File: src/rtl/execute_stage_p.sv
// ---------------------------------------------------------------------------
// execute_stage_p
//   Execute pipeline stage between decode/register-read and memory. Runs one
//   ALU operation per accepted instruction and registers the result, the
//   forwarded store operand and the N/Z/C/V flags into the EX/MEM register.
//   Valid/ready handshake, downstream stall, flush, and a WIDTH-cycle
//   shift-add unsigned multiply.
//
// Ports
//   clk         rising-edge clock
//   reset       asynchronous, active-low; clears all state
//   in_valid    upstream presents an instruction
//   in_ready    stage can accept this cycle (idle and not stalled)
//   ALUControl  000 ADD, 001 SUB, 010 AND, 011 OR, 100 XOR, 101 SLT,
//               110 MUL, 111 PASSB
//   toALU1/2    operands A, B
//   storedRt1   store data travelling with the instruction
//   stall_in    downstream stall; EX/MEM register holds
//   flush       kill in-flight work (synchronous, highest priority)
//   memAddr     registered ALU result
//   storedRt2   registered store data
//   out_valid   EX/MEM register holds a valid instruction
//   negative, zero, CarryOut, overflow   registered flags
//   busy        multiply in progress
//
// state | meaning
// ------+---------------------------------------------------------------
// IDLE  | ready for a new instruction (non-MUL ops complete here)
// MUL   | shift-add iterations, one multiplier bit per cycle
// DONE  | product ready, waiting for a non-stalled cycle to load EX/MEM
// ---------------------------------------------------------------------------
module execute_stage_p #(
  parameter int WIDTH = 32
) (
  input  logic             clk,
  input  logic             reset,
  input  logic             in_valid,
  output logic             in_ready,
  input  logic [2:0]       ALUControl,
  input  logic [WIDTH-1:0] toALU1,
  input  logic [WIDTH-1:0] toALU2,
  input  logic [WIDTH-1:0] storedRt1,
  input  logic             stall_in,
  input  logic             flush,
  output logic [WIDTH-1:0] memAddr,
  output logic [WIDTH-1:0] storedRt2,
  output logic             out_valid,
  output logic             negative,
  output logic             zero,
  output logic             CarryOut,
  output logic             overflow,
  output logic             busy
);

  localparam int CW = $clog2(WIDTH);
  localparam logic [CW-1:0] LAST_ITER = CW'(WIDTH - 1);

  localparam logic [2:0] OP_ADD   = 3'b000;
  localparam logic [2:0] OP_SUB   = 3'b001;
  localparam logic [2:0] OP_AND   = 3'b010;
  localparam logic [2:0] OP_OR    = 3'b011;
  localparam logic [2:0] OP_XOR   = 3'b100;
  localparam logic [2:0] OP_SLT   = 3'b101;
  localparam logic [2:0] OP_MUL   = 3'b110;
  localparam logic [2:0] OP_PASSB = 3'b111;

  typedef enum logic [1:0] {
    S_IDLE = 2'd0,
    S_MUL  = 2'd1,
    S_DONE = 2'd2
  } state_t;

  state_t state, state_nxt;

  logic [CW-1:0]        cnt;
  logic [2*WIDTH-1:0]   mcand;
  logic [WIDTH-1:0]     mplier;
  logic [2*WIDTH-1:0]   acc;
  logic [WIDTH-1:0]     st_hold;

  logic accept;
  logic is_mul;

  assign in_ready = (state == S_IDLE) && !stall_in;
  assign busy     = (state != S_IDLE);
  // in_ready does not look at flush, so the kill must also gate acceptance.
  assign accept   = in_valid && in_ready && !flush;
  assign is_mul   = (ALUControl == OP_MUL);

  // ---------------- single-cycle ALU ----------------
  logic [WIDTH:0]   add_full;
  logic [WIDTH:0]   sub_full;
  logic [WIDTH-1:0] alu_res;
  logic             alu_c;
  logic             alu_v;
  logic             slt_bit;

  assign add_full = {1'b0, toALU1} + {1'b0, toALU2};
  assign sub_full = {1'b0, toALU1} + {1'b0, ~toALU2} + {{WIDTH{1'b0}}, 1'b1};
  assign slt_bit  = $signed(toALU1) < $signed(toALU2);

  always_comb begin
    alu_res = '0;
    alu_c   = 1'b0;
    alu_v   = 1'b0;
    case (ALUControl)
      OP_ADD: begin
        alu_res = add_full[WIDTH-1:0];
        alu_c   = add_full[WIDTH];
        alu_v   = (toALU1[WIDTH-1] == toALU2[WIDTH-1]) &&
                  (add_full[WIDTH-1] != toALU1[WIDTH-1]);
      end
      OP_SUB: begin
        // carry out of A + ~B + 1 is the "no borrow" indication
        alu_res = sub_full[WIDTH-1:0];
        alu_c   = sub_full[WIDTH];
        alu_v   = (toALU1[WIDTH-1] != toALU2[WIDTH-1]) &&
                  (sub_full[WIDTH-1] != toALU1[WIDTH-1]);
      end
      OP_AND:   alu_res = toALU1 & toALU2;
      OP_OR:    alu_res = toALU1 | toALU2;
      OP_XOR:   alu_res = toALU1 ^ toALU2;
      OP_SLT:   alu_res = {{(WIDTH-1){1'b0}}, slt_bit};
      OP_PASSB: alu_res = toALU2;
      default:  alu_res = '0;
    endcase
  end

  // ---------------- multiply result ----------------
  logic [WIDTH-1:0] mul_res;
  logic             mul_v;

  assign mul_res = acc[WIDTH-1:0];
  assign mul_v   = |acc[2*WIDTH-1:WIDTH];

  // ---------------- FSM ----------------
  always_ff @(posedge clk or negedge reset) begin
    if (!reset) state <= S_IDLE;
    else        state <= state_nxt;
  end

  always_comb begin
    state_nxt = state;
    case (state)
      S_IDLE:  if (accept && is_mul) state_nxt = S_MUL;
      // iterations run regardless of stall_in; only the EX/MEM load waits
      S_MUL:   if (cnt == LAST_ITER) state_nxt = S_DONE;
      S_DONE:  if (!stall_in)        state_nxt = S_IDLE;
      default: state_nxt = S_IDLE;
    endcase
    if (flush) state_nxt = S_IDLE;
  end

  // ---------------- multiplier datapath ----------------
  always_ff @(posedge clk or negedge reset) begin
    if (!reset) begin
      cnt     <= '0;
      mcand   <= '0;
      mplier  <= '0;
      acc     <= '0;
      st_hold <= '0;
    end else if (flush) begin
      cnt <= '0;
    end else if (accept && is_mul) begin
      mcand   <= {{WIDTH{1'b0}}, toALU1};
      mplier  <= toALU2;
      acc     <= '0;
      cnt     <= '0;
      st_hold <= storedRt1;
    end else if (state == S_MUL) begin
      // multiplicand walks left while multiplier bits are consumed LSB first
      if (mplier[0]) acc <= acc + mcand;
      mcand  <= mcand << 1;
      mplier <= mplier >> 1;
      cnt    <= cnt + CW'(1);
    end
  end

  // ---------------- EX/MEM register ----------------
  always_ff @(posedge clk or negedge reset) begin
    if (!reset) begin
      memAddr   <= '0;
      storedRt2 <= '0;
      out_valid <= 1'b0;
      negative  <= 1'b0;
      zero      <= 1'b0;
      CarryOut  <= 1'b0;
      overflow  <= 1'b0;
    end else if (flush) begin
      // data registers keep their contents; only the valid bit is killed
      out_valid <= 1'b0;
    end else if (!stall_in) begin
      if (state == S_DONE) begin
        memAddr   <= mul_res;
        storedRt2 <= st_hold;
        out_valid <= 1'b1;
        negative  <= mul_res[WIDTH-1];
        zero      <= (mul_res == '0);
        CarryOut  <= 1'b0;
        overflow  <= mul_v;
      end else if (accept && !is_mul) begin
        memAddr   <= alu_res;
        storedRt2 <= storedRt1;
        out_valid <= 1'b1;
        negative  <= alu_res[WIDTH-1];
        zero      <= (alu_res == '0);
        CarryOut  <= alu_c;
        overflow  <= alu_v;
      end else begin
        out_valid <= 1'b0;
      end
    end
  end

endmodule

File: config.mk
export PLATFORM = ihp-sg13g2
export DESIGN_NAME = execute_stage_p
export DESIGN_NICKNAME = d
export VERILOG_FILES = /design/src/rtl/execute_stage_p.sv
export SDC_FILE = /design/constraint.sdc
export NUM_CORES = 1
export LEC_CHECK = 0
export BUFFER_PORTS_ARGS = -buffer_cell sg13g2_buf_2
export CAP_MARGIN = 20
export CORE_MARGIN = 20
export CORE_UTILIZATION = 59
export CTS_BUF_LIST = sg13g2_buf_4
export CTS_CLUSTER_SIZE = 6
export DETAILED_ROUTE_END_ITERATION = 8
export HOLD_SLACK_MARGIN = 0.06
export PLACE_DENSITY = 0.79
export SYNTH_ARGS = -nofsm -noshare
export SYNTH_HDL_FRONTEND = slang
export SYNTH_SLANG_ARGS = --single-unit
File: constraint.sdc
create_clock -name clk -period 8.6 [get_ports clk]
set_clock_uncertainty 0.05 [all_clocks]
set_input_delay 0.86 -clock clk [delete_from_list [all_inputs] [get_ports clk]]
set_output_delay 0.86 -clock clk [all_outputs]
set_load 0.05 [all_outputs]
==> results of run 1 <==
==> worst paths after layout <==
kind                            slack [ns]           from  cells past startpoint             to
worst min-delay path                  0.24  storedRt2[31]                      2  storedRt2[31]
worst max register to register        5.24       state[0]                     15           zero
max in group asynchronous             5.84          reset                      9    st_hold[10]
min in group asynchronous             0.83          reset                      2     mplier[22]
worst max-delay path                  4.63      toALU1[2]                     18           zero
worst min register to register        0.24  storedRt2[31]                      2  storedRt2[31]
==> through the flow <==
step	area (um2)	setup WS [ns]
6_report	41900	4.63
4_1_cts	41900	4.84
2_1_floorplan	41400	5.22
5_1_grt	41900	4.57
3_3_place_gp	40900	4.52
3_5_place_dp	40900	4.36
==> flip-flops by register name (all words and copies together) (netlist names) <==
name       cells
memAddr       32
acc           64
state          2
zero           1
mcand         64
overflow       1
CarryOut       1
st_hold       32
out_valid      1
mplier        32
storedRt2     32
cnt            5
==> per-layer routing <==
layer | part of all wire [%] | global-route usage (%) | up-vias
Metal4 | 10 | 1.59 | 53
Metal5 | 0.40 | 0 | -
Metal1 | - | - | 11399
Metal2 | 47 | 33.9 | 10959
Metal3 | 42 | 20.3 | 1517
==> final cells by class <==
type | count | area (um2) | area share (%)
Clock buffer | 65 | 943 | 2.25
Timing Repair Buffer | 467 | 3710 | 8.83
Inverter | 160 | 907 | 2.16
Sequential cell | 267 | 13100 | 31.2
Multi-Input combinational cell | 2359 | 23200 | 55.2
Clock inverter | 23 | 134 | 0.320
==> critical path: cells and delay by family <==
family / cells / cell delay, ns
AO/OA/AOI/OAI: 5 / 0.99
buffers and inverters: 3 / 0.31
AND/OR/NAND/NOR: 10 / 2.06
==> cell families after synthesis <==
group                     Yosys count  synth area share [%]
xor gates and xnor gates          115                  4.03
AOI/OAI and AO/OA                 954                  23.4
DFF                               267                  31.6
muxes                              73                  3.20
buffers and inverters             581                  12.4
and+or+nand+nor                  1217                  25.3
==> power groups by stage <==
| stage | Sequential, mW | Clock [mW] | Combinational, mW |
|---|---|---|---|
| floorplan | 2.15 | 0 | 0.575 |
| global placement | 2.11 | 0 | 0.803 |
| detailed placement | 2.12 | 0 | 0.831 |
| CTS | 2.10 | 0.609 | 0.835 |
| global route | 2.11 | 0.661 | 0.914 |
| finish | 2.10 | 0.610 | 0.845 |
==> placed cells by master (no fill, tap or decap), types with 104 or more instances in the layout <==
cell      count
a21o_1      104
a21oi_1     201
a22oi_1     112
buf_1       293
buf_2       174
dfrbpq_1    267
inv_1       168
nand2_1     387
nor2_1      219
o21ai_1     454
==> impl_metrics.env, run 1 <==
export IMPL_setup_tns_ns=0
export IMPL_cts_setup_buffers=0
export IMPL_fillerInstances=3825
export IMPL_critPathKind="primary input to register"
export IMPL_drive_above_1_share_pct=8.65
export IMPL_yosysTopAreaCellShare_pct=31.6
export IMPL_grt_remaining_overflow=0
export IMPL_cts_tree="done"
export IMPL_syn_area_per_cell_um2=12.9
export IMPL_vias=23928
export IMPL_relSlewSlack_pct=74.3
export IMPL_maxCapViolCount=0
export IMPL_port_buffers=174
export IMPL_dpl_hpwl_mm=80.3
export IMPL_max_clock_freq_mhz=252
export IMPL_min_period_ns=3.97
export IMPL_stdcell_count=3341
export IMPL_worstPathArrival_ns=4.24
export IMPL_critPathMaxFanout=8
export IMPL_die_height_um=305
export IMPL_wirelength_mm=100
export IMPL_synthTopCellsByCount="o21ai_1 (454), nand2_1 (387), buf_1 (303)"
export IMPL_start_util_pct=60.0
export IMPL_irDropWorstVdd_mv=2.05
export IMPL_path_cells="buf_2 -> buf_1 -> inv_1 -> a221oi_1 -> a221oi_1 -> nand3_1 -> a21o_1 -> a21oi_1 -> nor3_1 -> nor4_1 -> nand4_1 -> nor4_1 -> nand4_1 -> nor4_1 -> nand4_1 -> nor4_1 -> nand4_1 -> o21ai_1"
export IMPL_synthCells=3207
export IMPL_hold_buffers=0
export IMPL_synth_most_common_cell="o21ai_1"
export IMPL_cellLeakagePower_nw=1870
export IMPL_row_count=69
export IMPL_first_iter_violations=1985
export IMPL_p_seq_share_pct=59.0
export IMPL_ys_ff_latch=267
export IMPL_grt_max_degree=9
export IMPL_rsz0062_at_grt="false"
export IMPL_pwr_share_comb_pct=23.8
export IMPL_wl_metal4_mm=10.4
export IMPL_status="complete, no violations"
export IMPL_worst_slew_pin_slew_ns=0.645
export IMPL_n_antenna_cell=0
export IMPL_ys_warn_count=1
export IMPL_detail_route_antenna_nets=0
export IMPL_clkPwrFrac_pct=17.2
export IMPL_finalCritPeriodShare_pct=46.2
export IMPL_grt_pass1_wl_mm=153
export IMPL_required_ns=8.86
export IMPL_grt_use_total_pct=13.5
export IMPL_clkSinkCount=267
export IMPL_root_buffer="buf_4"
export IMPL_final_max_slew_viol_count=0
export IMPL_cp_end_kind="register"
export IMPL_synthTopCellsByArea="dfrbpq_1 (32%), o21ai_1 (10%), nand2_1 (6.8%)"
export IMPL_clkTransAtPathRegs_ns=0.04
export IMPL_ys_flop_type="dfrbpq_1"
export IMPL_yosysSeqAreaShare_pct=31.6
export IMPL_syn_to_final_growth_pct=1.34
export IMPL_dr_wl_metal3_mm=42.3
export IMPL_htreeDepth=3
export IMPL_synth_top_area_cell="dfrbpq_1"
export IMPL_finalSetupViolCount=0
export IMPL_firstDrtPassIters=5
export IMPL_die_w_um=305
export IMPL_wl_metal2_mm=47.3
export IMPL_whs_ns=0.236
export IMPL_min_path_type="register to register"
export IMPL_cts_buffers=58
export IMPL_start_kind="primary input"
export IMPL_num_tap_cells=0
export IMPL_drc_errors=0
export IMPL_finish_utilization_pct=60.8
export IMPL_layout_nets=3417
export IMPL_power_mw=3.55
export IMPL_clk_latency_ns=0.44
export IMPL_dieArea_um2=92900
export IMPL_p_per_area_nw_per_um2=84.7
export IMPL_antenna_found_initial=0
export IMPL_cp_slowest_cell="a221oi_1"
export IMPL_hold_viol_final=0
export IMPL_coreArea_um2=69000
export IMPL_internal_power_mw=2.55
export IMPL_ctsLongestPathBuffers=3
export IMPL_swShare_pct=28.2
export IMPL_post_cts_resized=0
export IMPL_yosysUniqueCellTypes=42
export IMPL_via_per_inst=7.16
export IMPL_max_stage_delay_ns=0.50
export IMPL_io_pins=175
export IMPL_grt_pass1_vias=22181
export IMPL_wl_per_cell_um=30.1
export IMPL_gp_congestion=0.568
export IMPL_synthesis_nets=3311
export IMPL_p_switching_mw=1.00
export IMPL_synthesis_area_um2=41400
export IMPL_dp_cells=3253
export IMPL_drv_fanout=0
No activity file was read; power rests on OpenSTA's default activity.
==> inputs of run 2 (changes only) <==
--- a/config.mk
+++ b/config.mk
@@ -5,15 +5,16 @@
 export SDC_FILE = /design/constraint.sdc
 export NUM_CORES = 1
 export LEC_CHECK = 0
+export ABC_AREA = 1
 export BUFFER_PORTS_ARGS = -buffer_cell sg13g2_buf_2
 export CAP_MARGIN = 20
 export CORE_MARGIN = 20
-export CORE_UTILIZATION = 59
+export CORE_UTILIZATION = 56
 export CTS_BUF_LIST = sg13g2_buf_4
 export CTS_CLUSTER_SIZE = 6
 export DETAILED_ROUTE_END_ITERATION = 8
 export HOLD_SLACK_MARGIN = 0.06
-export PLACE_DENSITY = 0.79
+export PLACE_DENSITY = 0.8
 export SYNTH_ARGS = -nofsm -noshare
 export SYNTH_HDL_FRONTEND = slang
 export SYNTH_SLANG_ARGS = --single-unit
==> constraint.sdc (replaced) <==
create_clock -name clk -period 3.5 [get_ports clk]
set_clock_uncertainty 0.05 [all_clocks]
set_input_delay 0.35 -clock clk [delete_from_list [all_inputs] [get_ports clk]]
set_output_delay 0.35 -clock clk [all_outputs]
set_load 0.05 [all_outputs]
==> run 2 against run 1 <==
  * Area after synthesis down 18%
  * Non-clock buffer count down 78
  * Critical path depth increased by 25
  * Sequential cell count is the same
  * Final area shrank 12%
  * Global-route usage decreased by 1.2 points
  * Combinational power rose to 3.4 times the previous value
  * Clock-buffer cell count unchanged
  * Highest routed layer unchanged
==> impl_metrics.env, run 2 <==
export IMPL_status="complete, no violations"
export IMPL_synthesis_area_um2=34000
export IMPL_yosysSeqAreaShare_pct=38.5
export IMPL_dpl_hpwl_mm=64.0
export IMPL_layout_nets=3152
export IMPL_root_buffer="buf_4"
export IMPL_drc_errors=0
export IMPL_clk_latency_ns=0.42
export IMPL_dr_wl_metal3_mm=34.3
export IMPL_p_per_area_nw_per_um2=275
export IMPL_wl_metal4_mm=5.84
export IMPL_coreArea_um2=59500
export IMPL_dp_slack_ns=0.0508
export IMPL_max_clock_freq_mhz=307
export IMPL_synthTopCellsByArea="dfrbpq_1 (39%), nand2_1 (11%), o21ai_1 (10%)"
export IMPL_yosysUniqueCellTypes=34
export IMPL_final_max_slew_viol_count=0
export IMPL_gr_max_usage_layer="Metal2"
export IMPL_crit_buf_inv=0
export IMPL_synthCells=2768
export IMPL_reg_largest_list="acc x64, mcand x64"
export IMPL_worst_slew_pin_slew_ns=0.367
export IMPL_ys_flop_type="dfrbpq_1"
export IMPL_most_common_layout_cells="nand2_1 (530), o21ai_1 (385), inv_1 (378)"
export IMPL_irDropWorstVdd_mv=5.49
export IMPL_ctsLongestPathBuffers=3
export IMPL_syn_area_per_cell_um2=12.3
export IMPL_antenna_found_initial=0
export IMPL_die_height_um=286
export IMPL_grt_pass1_vias=18418
export IMPL_drv_fanout=0
export IMPL_setup_tns_ns=0
export IMPL_required_ns=3.72
export IMPL_fillerInstances=3304
export IMPL_final_common_cell="nand2_1"
export IMPL_grt_use_total_pct=12.3
export IMPL_gp_congestion=0.524
export IMPL_maxCapViolCount=0
export IMPL_cp_common_cell="nand2_2"
export IMPL_clkSinkCount=267
export IMPL_synth_top_area_cell="dfrbpq_1"
export IMPL_drive_above_1_share_pct=13.3
export IMPL_grt_remaining_overflow=0
export IMPL_wirelength_mm=79.1
export IMPL_yosysTopAreaCellShare_pct=38.5
export IMPL_synthTopCellsByCount="nand2_1 (538), o21ai_1 (385), inv_1 (360)"
export IMPL_start_util_pct=57.1
export IMPL_min_path_type="primary input to register"
export IMPL_port_buffers=174
export IMPL_grt_use_metal2_pct=30.8
export IMPL_critPathMaxFanout=4
export IMPL_hold_viol_final=0
export IMPL_globalRoutemetal3Util_pct=19.3
export IMPL_min_period_ns=3.26
export IMPL_htreeDepth=3
export IMPL_cp_slowest_cell="dfrbpq_2"
export IMPL_relSlewSlack_pct=85.4
export IMPL_critPathTopFamily="simple AND/OR/NAND/NOR gates"
export IMPL_wl_metal2_mm=39.0
export IMPL_cts_tree="done"
export IMPL_firstDrtPassIters=5
export IMPL_power_mw=10.1
export IMPL_whs_ns=0.0917
export IMPL_dieArea_um2=81900
export IMPL_syn_to_final_growth_pct=8.06
export IMPL_finalCritPeriodShare_pct=93.1
export IMPL_row_count=64
export IMPL_vias=19423
export IMPL_cts_buffers=58
export IMPL_die_w_um=286
export IMPL_cp_end_kind="register"
export IMPL_worstPathArrival_ns=3.48
export IMPL_io_pins=175
export IMPL_ys_warn_count=1
export IMPL_detail_route_antenna_nets=0
export IMPL_use_metal4_pct=0.406
export IMPL_grt_pass1_wl_mm=122
export IMPL_n_antenna_cell=0
export IMPL_grt_max_degree=9
export IMPL_ys_ff_latch=267
export IMPL_synth_most_common_cell="nand2_1"
export IMPL_synthesis_nets=2872
export IMPL_start_kind="register"
export IMPL_wl_per_cell_um=25.7
export IMPL_via_per_inst=6.32
export IMPL_clkTransAtPathRegs_ns=0.05
export IMPL_num_tap_cells=0
export IMPL_max_stage_delay_ns=0.21
export IMPL_first_iter_violations=1499
export IMPL_finalSetupViolCount=0
export IMPL_timing_final_ws_setup_ns=0.240
export IMPL_cellLeakagePower_nw=1580
export IMPL_critPathKind="register to register"
[run 2: timing repair]
action,4_1_cts,5_1_grt
hold buffers,4,14
setup endpoints to repair,0,11
resized for setup,0,11
hold endpoints to repair,4,14
setup buffers,0,10
[run 2: cells by family after synthesis]
kind of cell / Yosys count / synth area share (%)
XOR/XNOR: 46 / 1.97
buffers and inverters: 545 / 11.1
AO/OA/AOI/OAI: 674 / 18.8
flip-flops: 267 / 38.5
AND/OR/NAND/NOR: 1236 / 29.6
[run 2: metal layers]
metal	up-vias	share of wire, %
Metal5	-	0.046
Metal4	13	7.4
Metal3	861	43
Metal2	8886	49
Metal1	9663	-
[run 2: layout make-up]
class	count	area (um2)	area share [%]
Sequential cell	267	13100	35.7
Multi-Input combinational cell	1956	17100	46.7
Timing Repair Buffer	389	3310	9.01
Clock inverter	22	131	0.356
Inverter	376	2090	5.69
Clock buffer	65	943	2.57
[run 2: worst paths after layout]
path                          startpoint             to  slack (ns)  depth (start not counted)
max reg2reg                       acc[1]        acc[57]        0.24                         43
min                         storedRt1[8]     st_hold[8]        0.09                          3
max                               acc[1]        acc[57]        0.24                         43
max in group asynchronous          reset     mplier[10]        2.12                          5
min reg2reg                storedRt2[20]  storedRt2[20]        0.24                          2
min in group asynchronous          reset      mcand[61]        0.31                          2
[run 2: tightest hold or removal path: stages]
cell,delay (ns)
buf_2,0.07
nand2_1,0.04
o21ai_1,0.04
[run 2: metrics by stage]
| stage | area [um2] | utilization [%] | instances |
|---|---|---|---|
| 2_1_floorplan | 34000 | - | 2768 |
| 3_3_place_gp | 35200 | 59.2 | 2960 |
| 3_5_place_dp | 35200 | 59.2 | 2960 |
| 4_1_cts | 36400 | 61.2 | 3051 |
| 5_1_grt | 36700 | 61.7 | 3075 |
| 6_report | 36700 | 61.7 | 3075 |
[run 2: power by group]
group / switching, mW / internal [mW] / total [mW]
combinational: 1.88 / 1.02 / 2.89
clock: 0.785 / 0.701 / 1.49
sequential: 0.450 / 5.27 / 5.72
total: 3.11 / 6.99 / 10.1
